===== config.mk =====
export PLATFORM = ihp-sg13g2
export DESIGN_NAME = loadunit_flat
export DESIGN_NICKNAME = d
export VERILOG_FILES = /design/src/rtl/loadunit_if.sv /design/src/rtl/loadunit.sv /design/src/flat_wrapper.sv
export SDC_FILE = /design/constraint.sdc
export NUM_CORES = 1
export LEC_CHECK = 0
export BUFFER_PORTS_ARGS = -buffer_cell sg13g2_buf_1
export CAP_MARGIN = 40
export CORE_MARGIN = 18
export CORE_UTILIZATION = 50
export DETAILED_ROUTE_END_ITERATION = 10
export PLACE_DENSITY = 0.83
export SLEW_MARGIN = 20
export SYNTH_ARGS = -nofsm -noshare
export SYNTH_HDL_FRONTEND = slang
export SYNTH_SLANG_ARGS = --single-unit
export TNS_END_PERCENT = 30

===== constraint.sdc =====
create_clock -name clk -period 1.5 [get_ports clk]
set_input_delay 0.3 -clock clk [delete_from_list [all_inputs] [get_ports clk]]
set_output_delay 0.3 -clock clk [all_outputs]
set_load 0.02 [all_outputs]

===== src/rtl/loadunit_if.sv =====
// loadunit_if: bundle of every request, bank-read and response signal of the
// data-memory load path.
//   slave  : the load unit side (takes requests and bank data, drives strobes,
//            bank addresses and responses)
//   master : the requester / memory / consumer side
// Port summary:
//   req_*        load request with ready/valid handshake (scalar and vector)
//   bank_rd_k    read strobe for bank k, bank_addr_k its word address
//   bank_rdata_k data from bank k, valid the cycle after its strobe
//   rsp_*        response FIFO head with ready/valid handshake
`ifndef DATAMEM_BITS
`define DATAMEM_BITS 16
`endif

interface loadunit_if #(
    parameter int DATAMEM_BITS = `DATAMEM_BITS
) ();
    logic                    req_valid;
    logic                    req_ready;
    logic [DATAMEM_BITS-1:0] req_addr;
    logic [1:0]              req_byte_offset;
    logic [1:0]              req_load_select;
    logic                    req_unsigned;
    logic                    req_is_vltype;
    logic [DATAMEM_BITS-1:0] req_vaddr0;
    logic [DATAMEM_BITS-1:0] req_vaddr1;
    logic [DATAMEM_BITS-1:0] req_vaddr2;
    logic [DATAMEM_BITS-1:0] req_vaddr3;

    logic                    bank_rd_0;
    logic                    bank_rd_1;
    logic                    bank_rd_2;
    logic                    bank_rd_3;
    logic [DATAMEM_BITS-1:0] bank_addr_0;
    logic [DATAMEM_BITS-1:0] bank_addr_1;
    logic [DATAMEM_BITS-1:0] bank_addr_2;
    logic [DATAMEM_BITS-1:0] bank_addr_3;
    logic [31:0]             bank_rdata_0;
    logic [31:0]             bank_rdata_1;
    logic [31:0]             bank_rdata_2;
    logic [31:0]             bank_rdata_3;

    logic                    rsp_valid;
    logic                    rsp_ready;
    logic [31:0]             rsp_data0;
    logic [31:0]             rsp_data1;
    logic [31:0]             rsp_data2;
    logic [31:0]             rsp_data3;
    logic                    rsp_misaligned;

    modport slave (
        input  req_valid, req_addr, req_byte_offset, req_load_select,
               req_unsigned, req_is_vltype,
               req_vaddr0, req_vaddr1, req_vaddr2, req_vaddr3,
        output req_ready,
        output bank_rd_0, bank_rd_1, bank_rd_2, bank_rd_3,
               bank_addr_0, bank_addr_1, bank_addr_2, bank_addr_3,
        input  bank_rdata_0, bank_rdata_1, bank_rdata_2, bank_rdata_3,
        output rsp_valid, rsp_data0, rsp_data1, rsp_data2, rsp_data3,
               rsp_misaligned,
        input  rsp_ready
    );

    modport master (
        output req_valid, req_addr, req_byte_offset, req_load_select,
               req_unsigned, req_is_vltype,
               req_vaddr0, req_vaddr1, req_vaddr2, req_vaddr3,
        input  req_ready,
        input  bank_rd_0, bank_rd_1, bank_rd_2, bank_rd_3,
               bank_addr_0, bank_addr_1, bank_addr_2, bank_addr_3,
        output bank_rdata_0, bank_rdata_1, bank_rdata_2, bank_rdata_3,
        input  rsp_valid, rsp_data0, rsp_data1, rsp_data2, rsp_data3,
               rsp_misaligned,
        output rsp_ready
    );
endinterface


===== src/rtl/loadunit.sv =====
// loadunit: load path of the four-bank word-interleaved data memory.
// Accepts scalar (lb/lh/lw/lbu/lhu) and vector unit-stride loads, strobes
// the bank reads in the accept cycle, captures bank data one cycle later,
// aligns and extends it, and returns results through a 2-entry FIFO.
// Ports:
//   clk  - single clock, rising edge
//   nrst - asynchronous active-low reset
//   lu   - loadunit_if.slave: request, bank-read and response signals
`ifndef DATAMEM_BITS
`define DATAMEM_BITS 16
`endif

module loadunit #(
    parameter int DATAMEM_BITS = `DATAMEM_BITS
) (
    input  logic       clk,
    input  logic       nrst,
    loadunit_if.slave  lu
);
    localparam int DATA_W = 32;
    typedef logic [DATA_W-1:0] word_t;

    typedef struct packed {
        logic  mis;
        word_t d3;
        word_t d2;
        word_t d1;
        word_t d0;
    } entry_t;

    logic       accept;
    logic       mis_req;
    logic       rsp_vld;
    logic       pop;
    logic       push;
    logic [2:0] occ;

    logic       vld_p1;
    logic [1:0] bank_p1;
    logic [1:0] off_p1;
    logic [1:0] sel_p1;
    logic       uns_p1;
    logic       vec_p1;
    logic       mis_p1;

    word_t      word_p1;
    entry_t     push_e;
    entry_t     fifo_q [2];
    logic       wr_ptr;
    logic       rd_ptr;
    logic [1:0] count;

    // Shift the addressed byte/half down to bit 0 and extend from its top bit.
    function automatic word_t extend_load(word_t w, logic [1:0] off,
                                          logic [1:0] sel, logic uns);
        word_t                    sh;
        logic signed [7:0]        b_s;
        logic signed [15:0]       h_s;
        logic signed [DATA_W-1:0] ext;
        sh  = w >> {off, 3'b000};
        b_s = sh[7:0];
        h_s = sh[15:0];
        case (sel)
            2'd0: begin
                ext = b_s;
                return uns ? {24'd0, sh[7:0]} : word_t'(ext);
            end
            2'd1: begin
                ext = h_s;
                return uns ? {16'd0, sh[15:0]} : word_t'(ext);
            end
            default: return sh;
        endcase
    endfunction

    // Stage 0: accept and bank strobes
    always_comb begin
        rsp_vld = (count != 2'd0);
        pop     = rsp_vld & lu.rsp_ready;
        // Occupancy after this edge; a new request must still find room
        // in the FIFO by the time it reaches stage 1.
        occ     = {1'b0, count} + {2'b00, vld_p1} - {2'b00, pop};
        lu.req_ready = nrst & (occ < 3'd2);
        accept  = lu.req_valid & lu.req_ready;
        mis_req = !lu.req_is_vltype &&
                  ((lu.req_load_select == 2'd3) ||
                   (lu.req_load_select == 2'd1 && lu.req_byte_offset[0]) ||
                   (lu.req_load_select == 2'd2 && lu.req_byte_offset != 2'd0));
    end

    always_comb begin
        lu.bank_rd_0   = 1'b0;
        lu.bank_rd_1   = 1'b0;
        lu.bank_rd_2   = 1'b0;
        lu.bank_rd_3   = 1'b0;
        lu.bank_addr_0 = '0;
        lu.bank_addr_1 = '0;
        lu.bank_addr_2 = '0;
        lu.bank_addr_3 = '0;
        if (accept) begin
            if (lu.req_is_vltype) begin
                lu.bank_rd_0   = 1'b1;
                lu.bank_rd_1   = 1'b1;
                lu.bank_rd_2   = 1'b1;
                lu.bank_rd_3   = 1'b1;
                lu.bank_addr_0 = lu.req_vaddr0;
                lu.bank_addr_1 = lu.req_vaddr1;
                lu.bank_addr_2 = lu.req_vaddr2;
                lu.bank_addr_3 = lu.req_vaddr3;
            end else if (!mis_req) begin
                case (lu.req_addr[1:0])
                    2'd0: begin lu.bank_rd_0 = 1'b1; lu.bank_addr_0 = lu.req_addr; end
                    2'd1: begin lu.bank_rd_1 = 1'b1; lu.bank_addr_1 = lu.req_addr; end
                    2'd2: begin lu.bank_rd_2 = 1'b1; lu.bank_addr_2 = lu.req_addr; end
                    default: begin lu.bank_rd_3 = 1'b1; lu.bank_addr_3 = lu.req_addr; end
                endcase
            end
        end
    end

    always_ff @(posedge clk or negedge nrst) begin
        if (!nrst) vld_p1 <= 1'b0;
        else       vld_p1 <= accept;
    end

    always_ff @(posedge clk) begin
        if (accept) begin
            bank_p1 <= lu.req_addr[1:0];
            off_p1  <= lu.req_byte_offset;
            sel_p1  <= lu.req_load_select;
            uns_p1  <= lu.req_unsigned;
            vec_p1  <= lu.req_is_vltype;
            mis_p1  <= mis_req;
        end
    end

    // Stage 1: align bank data and push into the response FIFO
    always_comb begin
        case (bank_p1)
            2'd0:    word_p1 = lu.bank_rdata_0;
            2'd1:    word_p1 = lu.bank_rdata_1;
            2'd2:    word_p1 = lu.bank_rdata_2;
            default: word_p1 = lu.bank_rdata_3;
        endcase
        push   = vld_p1;
        push_e = '0;
        if (vec_p1) begin
            push_e.d0 = lu.bank_rdata_0;
            push_e.d1 = lu.bank_rdata_1;
            push_e.d2 = lu.bank_rdata_2;
            push_e.d3 = lu.bank_rdata_3;
        end else if (mis_p1) begin
            push_e.mis = 1'b1;
        end else begin
            push_e.d0 = extend_load(word_p1, off_p1, sel_p1, uns_p1);
        end
    end

    always_ff @(posedge clk or negedge nrst) begin
        if (!nrst) begin
            for (int i = 0; i < 2; i++) fifo_q[i] <= '0;
            wr_ptr <= 1'b0;
            rd_ptr <= 1'b0;
            count  <= 2'd0;
        end else begin
            if (push) begin
                fifo_q[wr_ptr] <= push_e;
                wr_ptr         <= ~wr_ptr;
            end
            if (pop) rd_ptr <= ~rd_ptr;
            case ({push, pop})
                2'b10:   count <= count + 2'd1;
                2'b01:   count <= count - 2'd1;
                default: count <= count;
            endcase
        end
    end

    assign lu.rsp_valid      = rsp_vld;
    assign lu.rsp_data0      = fifo_q[rd_ptr].d0;
    assign lu.rsp_data1      = fifo_q[rd_ptr].d1;
    assign lu.rsp_data2      = fifo_q[rd_ptr].d2;
    assign lu.rsp_data3      = fifo_q[rd_ptr].d3;
    assign lu.rsp_misaligned = fifo_q[rd_ptr].mis;

endmodule


===== src/flat_wrapper.sv =====
// flat-port wrapper written by rule: the top's interface ports become plain ports
module loadunit_flat 
#(
    parameter int DATAMEM_BITS = `DATAMEM_BITS
)
  (clk, nrst, lu_req_valid, lu_req_addr, lu_req_byte_offset, lu_req_load_select, lu_req_unsigned, lu_req_is_vltype, lu_req_vaddr0, lu_req_vaddr1, lu_req_vaddr2, lu_req_vaddr3, lu_req_ready, lu_bank_rd_0, lu_bank_rd_1, lu_bank_rd_2, lu_bank_rd_3, lu_bank_addr_0, lu_bank_addr_1, lu_bank_addr_2, lu_bank_addr_3, lu_bank_rdata_0, lu_bank_rdata_1, lu_bank_rdata_2, lu_bank_rdata_3, lu_rsp_valid, lu_rsp_data0, lu_rsp_data1, lu_rsp_data2, lu_rsp_data3, lu_rsp_misaligned, lu_rsp_ready);
  loadunit_if #(.DATAMEM_BITS(DATAMEM_BITS)) lu_i ();
  input  logic clk;
  input  logic nrst;
  input wire logic [$bits(lu_i.req_valid)-1:0] lu_req_valid;
  input wire logic [$bits(lu_i.req_addr)-1:0] lu_req_addr;
  input wire logic [$bits(lu_i.req_byte_offset)-1:0] lu_req_byte_offset;
  input wire logic [$bits(lu_i.req_load_select)-1:0] lu_req_load_select;
  input wire logic [$bits(lu_i.req_unsigned)-1:0] lu_req_unsigned;
  input wire logic [$bits(lu_i.req_is_vltype)-1:0] lu_req_is_vltype;
  input wire logic [$bits(lu_i.req_vaddr0)-1:0] lu_req_vaddr0;
  input wire logic [$bits(lu_i.req_vaddr1)-1:0] lu_req_vaddr1;
  input wire logic [$bits(lu_i.req_vaddr2)-1:0] lu_req_vaddr2;
  input wire logic [$bits(lu_i.req_vaddr3)-1:0] lu_req_vaddr3;
  output wire logic [$bits(lu_i.req_ready)-1:0] lu_req_ready;
  output wire logic [$bits(lu_i.bank_rd_0)-1:0] lu_bank_rd_0;
  output wire logic [$bits(lu_i.bank_rd_1)-1:0] lu_bank_rd_1;
  output wire logic [$bits(lu_i.bank_rd_2)-1:0] lu_bank_rd_2;
  output wire logic [$bits(lu_i.bank_rd_3)-1:0] lu_bank_rd_3;
  output wire logic [$bits(lu_i.bank_addr_0)-1:0] lu_bank_addr_0;
  output wire logic [$bits(lu_i.bank_addr_1)-1:0] lu_bank_addr_1;
  output wire logic [$bits(lu_i.bank_addr_2)-1:0] lu_bank_addr_2;
  output wire logic [$bits(lu_i.bank_addr_3)-1:0] lu_bank_addr_3;
  input wire logic [$bits(lu_i.bank_rdata_0)-1:0] lu_bank_rdata_0;
  input wire logic [$bits(lu_i.bank_rdata_1)-1:0] lu_bank_rdata_1;
  input wire logic [$bits(lu_i.bank_rdata_2)-1:0] lu_bank_rdata_2;
  input wire logic [$bits(lu_i.bank_rdata_3)-1:0] lu_bank_rdata_3;
  output wire logic [$bits(lu_i.rsp_valid)-1:0] lu_rsp_valid;
  output wire logic [$bits(lu_i.rsp_data0)-1:0] lu_rsp_data0;
  output wire logic [$bits(lu_i.rsp_data1)-1:0] lu_rsp_data1;
  output wire logic [$bits(lu_i.rsp_data2)-1:0] lu_rsp_data2;
  output wire logic [$bits(lu_i.rsp_data3)-1:0] lu_rsp_data3;
  output wire logic [$bits(lu_i.rsp_misaligned)-1:0] lu_rsp_misaligned;
  input wire logic [$bits(lu_i.rsp_ready)-1:0] lu_rsp_ready;
  assign lu_i.req_valid = lu_req_valid;
  assign lu_i.req_addr = lu_req_addr;
  assign lu_i.req_byte_offset = lu_req_byte_offset;
  assign lu_i.req_load_select = lu_req_load_select;
  assign lu_i.req_unsigned = lu_req_unsigned;
  assign lu_i.req_is_vltype = lu_req_is_vltype;
  assign lu_i.req_vaddr0 = lu_req_vaddr0;
  assign lu_i.req_vaddr1 = lu_req_vaddr1;
  assign lu_i.req_vaddr2 = lu_req_vaddr2;
  assign lu_i.req_vaddr3 = lu_req_vaddr3;
  assign lu_req_ready = lu_i.req_ready;
  assign lu_bank_rd_0 = lu_i.bank_rd_0;
  assign lu_bank_rd_1 = lu_i.bank_rd_1;
  assign lu_bank_rd_2 = lu_i.bank_rd_2;
  assign lu_bank_rd_3 = lu_i.bank_rd_3;
  assign lu_bank_addr_0 = lu_i.bank_addr_0;
  assign lu_bank_addr_1 = lu_i.bank_addr_1;
  assign lu_bank_addr_2 = lu_i.bank_addr_2;
  assign lu_bank_addr_3 = lu_i.bank_addr_3;
  assign lu_i.bank_rdata_0 = lu_bank_rdata_0;
  assign lu_i.bank_rdata_1 = lu_bank_rdata_1;
  assign lu_i.bank_rdata_2 = lu_bank_rdata_2;
  assign lu_i.bank_rdata_3 = lu_bank_rdata_3;
  assign lu_rsp_valid = lu_i.rsp_valid;
  assign lu_rsp_data0 = lu_i.rsp_data0;
  assign lu_rsp_data1 = lu_i.rsp_data1;
  assign lu_rsp_data2 = lu_i.rsp_data2;
  assign lu_rsp_data3 = lu_i.rsp_data3;
  assign lu_rsp_misaligned = lu_i.rsp_misaligned;
  assign lu_i.rsp_ready = lu_rsp_ready;
  loadunit #(.DATAMEM_BITS(DATAMEM_BITS)) u_core (.clk(clk), .nrst(nrst), .lu(lu_i));
endmodule

# After elaboration in Yosys (flattened, before gate mapping)
# Cells that the tools add are included.
word_totals:
  reg_bits: 272
  input_bits: 218
  wordCells: 108
classes:
  add_sub_neg: 4
  order_cmp: 4
  eq_ne: 10
  n_shift: 1
  muxes: 48
  bitwise: 7
  n_reduce_logical: 14
op_table:
  columns: ["operator", "count"]
  rows:
  - ["two-way mux 129 bit", 4]
  - ["bitwise mux 258 bit", 1]
  - ["two-way mux 16 bit", 16]
  - ["demux 129 bit (select 1 bit)", 1]
  - ["two-way mux 32 bit", 4]
  - ["two-way mux 96 bit", 1]
  - ["case mux 32 bit (3 select lines)", 1]
  - ["case mux 32 bit (2 select lines)", 1]
  - [">> shifter 32 x 5 -> 32 bit", 1]
  - ["two-way mux 1 bit", 18]
  - ["equality test 2 x 1 -> 1 bit (second input constant)", 5]
  - ["equality test 2 bit (second input constant)", 5]
  - ["zero test 2 bit", 3]
  - ["nonzero test 2 bit", 3]
  - ["greater-or-equal comparator 2 bit (second input constant)", 2]
  - ["logical AND 1 bit", 4]
  - ["NOT 1 -> 2 bit", 2]
  - ["case mux 2 bit (2 select lines)", 1]
  - ["adder 2 x 1 -> 3 bit", 1]
  - ["bitwise AND 1 bit", 3]
  - ["< comparator 3 x 2 -> 1 bit (second input constant)", 1]
  - ["OR reduction 3 bit", 1]
  - ["subtractor 3 x 1 -> 3 bit", 1]
  - ["adder 2 x 1 -> 2 bit (second input constant)", 1]
  - ["other kinds (5)", 7]

# Logic depth before layout (Yosys ltp)
# Gate-level depths: netlist of the first run.
depth:
  word_depth: 8
  ltp_mapped: 10
  depth_no_buf: 5

# Worst setup path before layout of the first run
# No wires, ideal clock.
synth_path:
  path_type: "input to output"
  from: "input port lu_rsp_ready"
  to: "output port lu_bank_addr_1[10]"
  arrival_ps: 1232
  required_ps: 1200
  path_slack_ps: -32
  path_stages: 9
  path_cell_list: "buf_2 > nand2b_1 > a21o_1 > a21oi_1 > buf_4 > nand4_1 > buf_4 > buf_4 > o21ai_1"
synth_via:
  elab_chain_cells: 6
synth_rtl:
  columns: ["element", "line_no", "text"]
  rows:
  - ["start, declared", "flat_wrapper.sv:39", "input wire logic [$bits(lu_i.rsp_ready)-1:0] lu_rsp_ready;"]
  - ["bitwise AND 1 bit", "loadunit.sv:79", "pop = rsp_vld & lu.rsp_ready;"]
  - ["subtractor 3 x 1 -> 3 bit", "loadunit.sv:82", "occ = {1'b0, count} + {2'b00, vld_p1} - {2'b00, pop};"]
  - ["< comparator 3 x 2 -> 1 bit", "loadunit.sv:83", "lu.req_ready = nrst & (occ < 3'd2);"]
  - ["bitwise AND 1 bit", "loadunit.sv:83", null]
  - ["bitwise AND 1 bit", "loadunit.sv:84", "accept = lu.req_valid & lu.req_ready;"]
  - ["two-way mux 16 bit", "loadunit.sv:100", "if (accept) begin"]
  - ["end, declared", "flat_wrapper.sv:26", "output wire logic [$bits(lu_i.bank_addr_1)-1:0] lu_bank_addr_1;"]
# No other way between the ends.

# Worst setup path in the final report of the first run
layout_path:
  from: "register u_core.vld_p1 (netlist: u_core.push)"
  to: "output port lu_bank_addr_1[12]"
layout_via:
  elab_chain_cells: 6
layout_rtl:
  columns: ["element", "line_no", "text"]
  rows:
  - ["start, declared", "loadunit.sv:38", "logic vld_p1;"]
  - ["start signal, assigned", "loadunit.sv:123", "else vld_p1 <= accept;"]
  - ["adder 2 x 1 -> 3 bit", "loadunit.sv:82", null]
  - ["subtractor 3 x 1 -> 3 bit", "loadunit.sv:82", null]
  - ["< comparator 3 x 2 -> 1 bit", "loadunit.sv:83", null]
  - ["bitwise AND 1 bit", "loadunit.sv:83", null]
  - ["bitwise AND 1 bit", "loadunit.sv:84", null]
  - ["two-way mux 16 bit", "loadunit.sv:100", null]
# No other way between the ends.

==> results of run 1 <==
## what timing repair did
action,4_1_cts,5_1_grt
resized for setup,134,57
pin swaps,24,9
setup buffers,9,6
setup endpoints to repair,171,168
## sequential cells by signal, summed over array words and instances (netlist names)
| signal | count |
|---|---|
| u_core.rd_ptr | 1 |
| u_core.sel_p1 | 2 |
| u_core.fifo_q | 258 |
| u_core.off_p1 | 2 |
| u_core.vec_p1 | 1 |
| u_core.wr_ptr | 1 |
| u_core.push | 1 |
| u_core.bank_p1 | 2 |
| u_core.count | 2 |
| u_core.uns_p1 | 1 |
| u_core.mis_p1 | 1 |
## worst paths after layout
check                                          end  slack, ns
worst max-delay path            lu_bank_addr_1[12]      -0.38
min in group asynchronous        u_core.fifo_q[65]       0.45
worst min register to register  u_core.fifo_q[195]       0.28
worst min-delay path                 u_core.uns_p1       0.18
worst max register to register  u_core.fifo_q[134]      -0.01
max in group asynchronous        u_core.fifo_q[90]       0.28
## per-stage QoR
step | area, um2 | utilization | setup TNS (ns) | worst slack (ns)
finish | 35400 | 0.644 | -18.10 | -0.378
global route | 35400 | 0.644 | -26.38 | -0.497
CTS | 35000 | 0.636 | -18.51 | -0.357
detailed placement | 32300 | 0.587 | -11.49 | -0.247
global placement | 32300 | 0.587 | -8.15 | -0.201
floorplan | 27800 | - | 0 | 0.00433
## critical path, cell delays in order, from the launching register on
cell and delay [ns]:
dfrbpq_2 0.18, nand2b_1 0.08, a21o_1 0.14, a21oi_2 0.12
buf_2 0.12, nand4_1 0.11, buf_4 0.15, buf_8 0.09
o21ai_1 0.13, buf_2 0.15
## metal layers
metal / global-route usage / share of wire
Metal2: 0.348 / 0.46
Metal3: 0.213 / 0.43
Metal4: 0.0153 / 0.10
Metal5: 0 / 0.0024
## cell families (layout without fill, tap and decap cells)
logic type / count (synthesis) / after routing / synth area share
xor gates and xnor gates: 3 / 3 / 0.00157
DFF: 272 / 272 / 0.481
other: 1 / 9 / 0.000262
buffers and inverters: 191 / 839 / 0.0646
AOI/OAI and AO/OA: 391 / 391 / 0.138
and+or+nand+nor: 486 / 486 / 0.140
muxes: 213 / 213 / 0.175
## power by group through the flow
stage	Clock [uW]	Sequential, uW	Combinational [uW]
6_report	6480	15800	11800
5_1_grt	6720	16000	12600
4_1_cts	6470	15800	11300
3_5_place_dp	0	15800	10900
3_3_place_gp	0	15700	10600
2_1_floorplan	0	15400	7130
## layout make-up
class / count / area (um2) / share of cell area
multi-input combinational: 1093 / 12600 / 0.356
inverter: 31 / 172 / 0.00487
sequential: 272 / 13300 / 0.376
clock buffer: 49 / 2030 / 0.0572
tie: 9 / 65.3 / 0.00184
timing repair buffer: 759 / 7210 / 0.203
## synth_stat cells (all sizes together)
cell / instances
o21ai: 285
inv: 31
nand3: 3
buf: 160
xor2: 1
a221oi: 39
or2: 3
and3: 10
and2: 12
nor2: 59
nor3: 6
nor2b: 8
or3: 1
xnor2: 2
a21o: 4
a22oi: 26
tiehi: 1
nor4: 1
dfrbpq: 272
nand4: 60
mux4: 49
nand2: 321
a21oi: 37
nand2b: 2
mux2: 164
==> metrics.txt, run 1 <==
status=complete, but fails checks; violated checks=negative setup slack; total CTS buffers=43; Yosys top cell area share=0.481; most common cell after layout, fill and taps aside=buf_1; r2r worst-path depth=8; Routed Wire Length=82.9 mm; Gate power share=0.346; Antenna Nets Post-Route=0; CP Capture Type=primary output; total grt overflow=0; Area contributors post-synth=dfrbpq_1 (48%), mux2_1 (11%), o21ai_1 (9.3%); Crit Path Class=flip-flop to primary output; Core ar.=~55,000 um2; Seq cells post-synth=272; CP Max Fanout=8; final setup vio count=70; Tmin final=1.88 ns; post-DR vias/cell=7.03; YS warnings=1; synthesis-to-finish area growth=27.8%; buffers added on ports=approximately 420; wire length on Metal2=38.5 mm; Fin Hold WS=0.180 ns; area leader, netlist=dfrbpq_1; CTS max path bufs=3; fillers=~2,500; DRT Pass-1 Iters=6; Max VDD drop=11.1 mV; Crit. Startpoint=u_core.push; Worst Setup Start Kind=flip-flop; DR WL Metal4=8.44 mm; final period utilization=1.25; clock transition at the registers of the reported paths=~0.03 ns; worst setup margin=-0.378 ns; # rows=62; Avg Cell Area, Syn=around 18 um2; vias in the first global route=14,800; CTS Hold Buffers Added=0; Max Clock Skew=0.00931 ns; post-synth cell types=33; P_int=24,200 uW; CTS H-tree depth=3; Synth Instances=approximately 1,600; clock root buffer=buf_8; Power Density=962 nW/um2; sequential power share=0.464; Crit path required time=around 1.2 ns; Worst R2R Start=u_core.bank_p1[1]; drt drc=0; GP Congestion=0.646; commonest non-fill, non-tap cells in the layout=buf_1 (548), nand2_1 (320), o21ai_1 (285); measured slew at the worst slew-check pin=0.316 ns; n_diodes=0; 1st-iter DRT viols=1,415; IO Count=417; placed insts=2,149; WP data arrival=between 1.5 and 2 ns; Pins Over Slew Limit=0; later-pin clock latency in the skew report=0.31 ns; Synth Cell Area=27,700 um2; DR WL Metal3=35.7 mm; register area share after synthesis=0.481; unrepaired setup endpoints after global routing=yes; Die H=271 um; CTS tree=done; final hold violation count=0; Cell Count, Final, Fillers Out=between 2,000 and 2,500; max-fanout violation count=0; hold depth=2; Max Fclk=533 MHz; DP HPWL=67.4 mm; die area=73,700 um2; initial antenna violation count=0; tapcell count=0; total of max-cap violations=0; drt wl/cell=~37 um; headroom to the max-slew limit=0.874; gr usage total=0.140; Clock power frac=0.190; via count=15,600; Static Leak=1.54 uW; pin count of the biggest net entering global routing=9; starting density of the core=0.504; P_sw=approximately 9900 uW; layout cell share with drive strength beyond 1=0.126; Net count, final=2,427; Switching Share=0.290; first-pass GRT wire length=118 mm; Die X=271 um; CTS sink count=272; Tightest Hold Check Type=input port to flip-flop; hold path start=lu_req_unsigned; Tot Pwr=34,100 uW
No activity file was read; power rests on OpenSTA's default activity.
==> run 2, diff against run 1 <==
CORE_ASPECT_RATIO = 1.1   (was not set)
==> run 2 against run 1 <==
The flow still finishes with violations (negative setup slack). Global-route usage fell by 0.16 points. Cell count decreased by 1.5%. Total power shrank 1.7%. Largest cell class unchanged.
==> metrics.txt, run 2 (same netlist as run 1, synthesis figures left out) <==
status=complete, but fails checks; violated checks=negative setup slack; total CTS buffers=43; Reg with most FFs=u_core.fifo_q; GP Congestion=0.641; Static Leak=1.58 uW; 1st-iter DRT viols=1,299; Largest stage delay, worst path=0.19 ns; CP delay by family, top=buffers and inverters; measured slew at the worst slew-check pin=0.266 ns; layout cell share with drive strength beyond 1=0.108; starting density of the core=0.503; final setup vio count=69; unrepaired setup endpoints after global routing=yes; pre-CTS WS=-0.199 ns; gr usage total=0.139; Crit Path Class=flip-flop to primary output; buffers added on ports=roughly 420; Tightest Hold Check Type=input port to flip-flop; max-fanout violation count=0; post-DR vias/cell=a little over 7; CTS tree=done; Crit-path slowest cell=dfrbpq_2; vias in the first global route=around 15,000; total of max-cap violations=0; CP Max Fanout=8; drt wl/cell=37.2 um; Power Density=971 nW/um2; Die X=between 200 and 300 um; DRT Pass-1 Iters=5; Critical Path Most Common Cell=buf_4; CP Capture Type=primary output; Pins Over Slew Limit=0; pin count of the biggest net entering global routing=9; die area=approximately 74,000 um2; total grt overflow=0; WP data arrival=1.57 ns; Max Fclk=534 MHz; IO Count=417; # rows=65; clock root buffer=buf_8; hold path start=lu_req_unsigned; Net count, final=2,394; via count=15,400; Worst R2R Start=u_core.off_p1[0]; commonest non-fill, non-tap cells in the layout=buf_1 (554), nand2_1 (320), o21ai_1 (285); clock transition at the registers of the reported paths=around 0.030 ns; Crit path required time=1.20 ns; Worst Setup Start Kind=flip-flop; drt drc=0; final period utilization=1.25; final hold violation count=0; first-pass GRT wire length=116 mm; CTS H-tree depth=3; CTS max path bufs=3; Routed Wire Length=81.1 mm; most common cell after layout, fill and taps aside=buf_1; later-pin clock latency in the skew report=0.31 ns; initial antenna violation count=0; Crit. Startpoint=u_core.push; Die H=283 um; Max Clock Skew=0.00940 ns; tapcell count=0; worst path bufs/invs=4; worst setup margin=-0.372 ns; Core ar.=between 50,000 and 60,000 um2; n_diodes=0; critical-path cell list=nand2b_1, a21o_1, a21oi_2, buf_4, buf_4, buf_8, nand4_1, o21ai_1, buf_2; CTS sink count=272; Max VDD drop=8.12 mV; synthesis-to-finish area growth=24.4%; Fin Hold WS=0.194 ns; max reg flops=258; headroom to the max-slew limit=0.894; Antenna Nets Post-Route=0; DP HPWL=67.1 mm; Tmin final=1.87 ns
## run 2: cell count changes in the layout (fill, tap and decap cells not counted), sizes merged
cell / delta
buf: -33
## run 2: cell type report
cell class	count	area (um2)
clock buffer	49	2030
fill	2528	20600
inverter	31	172
multi-input combinational	1093	12600
sequential	272	13300
tie	9	65.3
timing repair buffer	726	6280
## run 2: worst paths after layout
check                                      to  slack, ns  cells after the start
max                         lu_bank_addr_1[6]      -0.37                      9
min in group asynchronous   u_core.fifo_q[76]       0.43                      2
max reg2reg                u_core.fifo_q[131]       0.05                      8
max in group asynchronous  u_core.fifo_q[122]       0.09                      6
min reg2reg                u_core.fifo_q[162]       0.28                      2
min                             u_core.uns_p1       0.19                      2
## run 2: metrics by stage
stage / cells / setup TNS [ns] / total power [uW] / util / area (um2)
CTS: 2178 / -17.95 / 33300 / 0.624 / 34400
detailed placement: 2125 / -19.44 / 26600 / 0.581 / 32000
floorplan: 1565 / 0 / 22500 / - / 27800
global route: 2180 / -25.58 / 34800 / 0.626 / 34500
finish: 2180 / -17.43 / 33500 / 0.626 / 34500
global placement: 2124 / -16.46 / 26200 / 0.581 / 32000
## run 2: timing repair
| action | 4_1_cts | 5_1_grt |
|---|---|---|
| endpoints found under the setup margin | 163 | 161 |
| hold buffers | 0 | 0 |
| gates resized for setup | 98 | 31 |
| setup buffers | 4 | 2 |
| pin swaps | 5 | 7 |
## run 2: power by group
part	internal, uW	total [uW]	switching (uW)
clock network	4300	6490	2190
logic	4900	11200	6300
registers	14600	15800	1200
## run 2: layer usage
layer   up-vias  wire length, um  GRT usage  part of all wire
Metal5        -              564    0.00209            0.0070
Metal4       45             9180     0.0290              0.11
Metal3      975            33900      0.202              0.42
Metal2     7272            37500      0.338              0.46
Metal1     7062                -          -                 -
==> run 3, diff against run 2 <==
--- a/config.mk
+++ b/config.mk
@@ -18,2 +18,2 @@
 export SYNTH_SLANG_ARGS = --single-unit
-export TNS_END_PERCENT = 30
+export TNS_END_PERCENT = 100
==> constraint.sdc (replaced) <==
create_clock -name clk -period 1.5 [get_ports clk]
set_input_delay 0.45 -clock clk [delete_from_list [all_inputs] [get_ports clk]]
set_output_delay 0.45 -clock clk [all_outputs]
set_load 0.02 [all_outputs]
==> run 3 against run 2 <==
The run still ends with negative setup slack unresolved. Via count grew 6.8%. Core utilization increased by 5.2 points. Clock-buffer cell count did not move. Maximum frequency fell by 10%. Sequential cell count did not move.
==> metrics.txt, run 3 (same netlist as run 1, synthesis figures left out) <==
Cell Count, Final, Fillers Out=2,236; drt drc=0; pin count of the biggest net entering global routing=9; later-pin clock latency in the skew report=0.32 ns; CP Max Fanout=8; worst path bufs/invs=4; clock transition at the registers of the reported paths=0.03 ns; Largest stage delay, worst path=0.18 ns; violated checks=negative setup slack; unrepaired setup endpoints after global routing=yes; Pins Over Slew Limit=0; final period utilization=1.39; Max Fclk=479 MHz; DRT Pass-1 Iters=5; placed insts=2,167; Core ar.=55,100 um2; max-fanout violation count=0; critical-path cell list=nand2b_1, a21o_1, a21oi_2, buf_4, buf_8, buf_1, nand4_1, o21ai_1, buf_2; via count=approximately 16,000; IO Count=417; setup TNS=-36.87 ns; post-DR vias/cell=7.33; total of max-cap violations=0; total grt overflow=0; drt wl/cell=about 40 um; # rows=65; Crit path required time=roughly 1.1 ns; worst setup margin=-0.586 ns; 1st-iter DRT viols=1,798; CTS max path bufs=3; initial antenna violation count=0; Crit-path slowest cell=dfrbpq_2; Max VDD drop=14.3 mV; headroom to the max-slew limit=0.876; die area=73,700 um2; Die X=260 um; Reg with most FFs=u_core.fifo_q; measured slew at the worst slew-check pin=between 0.3 and 0.4 ns; Crit Path Class=flip-flop to primary output; Net count, final=2,450; buffers added on ports=416; CP Capture Type=primary output; WP data arrival=1.64 ns; most common cell after layout, fill and taps aside=buf_1; synthesis-to-finish area growth=34.8%; fillers=2,248; CTS tree=done; CP delay by family, top=buffers and inverters; n_diodes=0; Max Clock Skew=roughly 0.014 ns; Util after Layout=0.678; Tot Pwr=37,900 uW; DP HPWL=67.5 mm; tapcell count=0; total CTS buffers=between 40 and 50; Die H=283 um; layout cell share with drive strength beyond 1=0.195; Power Density=1010 nW/um2; final hold violation count=0; first-pass GRT wire length=roughly 130 mm; GP Congestion=roughly 0.64; clock root buffer=buf_8; CTS H-tree depth=3; CTS sink count=272; vias in the first global route=15,300; final setup vio count=180; Antenna Nets Post-Route=0; starting density of the core=0.503; max reg flops=roughly 260; Tightest Hold Check Type=flip-flop to flip-flop; Tmin final=2.09 ns; status=complete, but fails checks; Routed Wire Length=~90 mm; gr usage total=0.150; commonest non-fill, non-tap cells in the layout=buf_1 (450), nand2_1 (321), o21ai_1 (285); Static Leak=approximately 1.5 uW; Worst Setup Start Kind=flip-flop
[run 3: cell types whose count changed in the layout (fill, tap and decap cells not counted), moves of 2 or more]
cell     change
buf_1      -104
a21oi_1      -3
nor2_2       +7
mux2_1      -29
buf_8       +74
buf_16      +26
nor2_1       -7
mux2_2      +29
inv_1        -2
buf_4       +11
a21oi_2      +3
buf_2       +49
[run 3: path summary, 6_finish.rpt]
check / startpoint / endpoint / slack [ns] / depth (start not counted)
min in group asynchronous: nrst / u_core.fifo_q[248] / 0.83 / 3
max in group asynchronous: nrst / u_core.fifo_q[59] / -0.04 / 6
max: u_core.push / lu_bank_addr_1[13] / -0.59 / 9
max reg2reg: u_core.push / u_core.bank_p1[1] / -0.02 / 10
min reg2reg: u_core.fifo_q[238] / u_core.fifo_q[238] / 0.28 / 2
min: u_core.fifo_q[238] / u_core.fifo_q[238] / 0.28 / 2
[run 3: worst register-to-register path, stage by stage (launching register included)]
cell and delay [ns]:
dfrbpq_2 0.18, nand2b_1 0.10, a21o_1 0.16, a21oi_2 0.14
buf_4 0.16, buf_1 0.11, nand2_1 0.08, buf_4 0.10
buf_2 0.11, buf_2 0.12, mux2_1 0.14
[run 3: cell type report]
class | instances | area [um2] | share of cell area
Timing Repair Buffer | 782 | 9050 | 0.242
Tie cell | 9 | 65.3 | 0.00175
Clock buffer | 49 | 2030 | 0.0543
Sequential cell | 272 | 13300 | 0.357
Inverter | 31 | 180 | 0.00481
Multi-Input combinational cell | 1093 | 12700 | 0.340
[run 3: per-stage QoR]
step                hold slack (ns)  worst slack (ns)  area (um2)
floorplan                     0.262            -0.270       28000
global placement              0.271            -0.462       32500
detailed placement            0.276            -0.466       32500
CTS                           0.283            -0.424       36500
global route                  0.290            -0.672       37400
finish                        0.282            -0.586       37400
[run 3: repair_timing]
| action | 4_1_cts | 5_1_grt |
|---|---|---|
| resized for setup | 343 | 103 |
| hold buffers | 0 | 0 |
| setup buffers | 19 | 8 |
| endpoints found under the setup margin | 224 | 268 |
| pin swaps | 10 | 6 |
[run 3: power by group]
part           switching, uW  internal (uW)
clock                   2240           4300
sequential              1330          14600
combinational           7160           8230
total                  10700          27100
[run 3: per-layer routing]
| metal | track usage | up-vias | wire [um] |
|---|---|---|---|
| Metal5 | 0.00102 | - | 456 |
| Metal4 | 0.0263 | 45 | 12700 |
| Metal3 | 0.213 | 1399 | 36000 |
| Metal2 | 0.380 | 7785 | 40300 |
| Metal1 | - | 7167 | - |
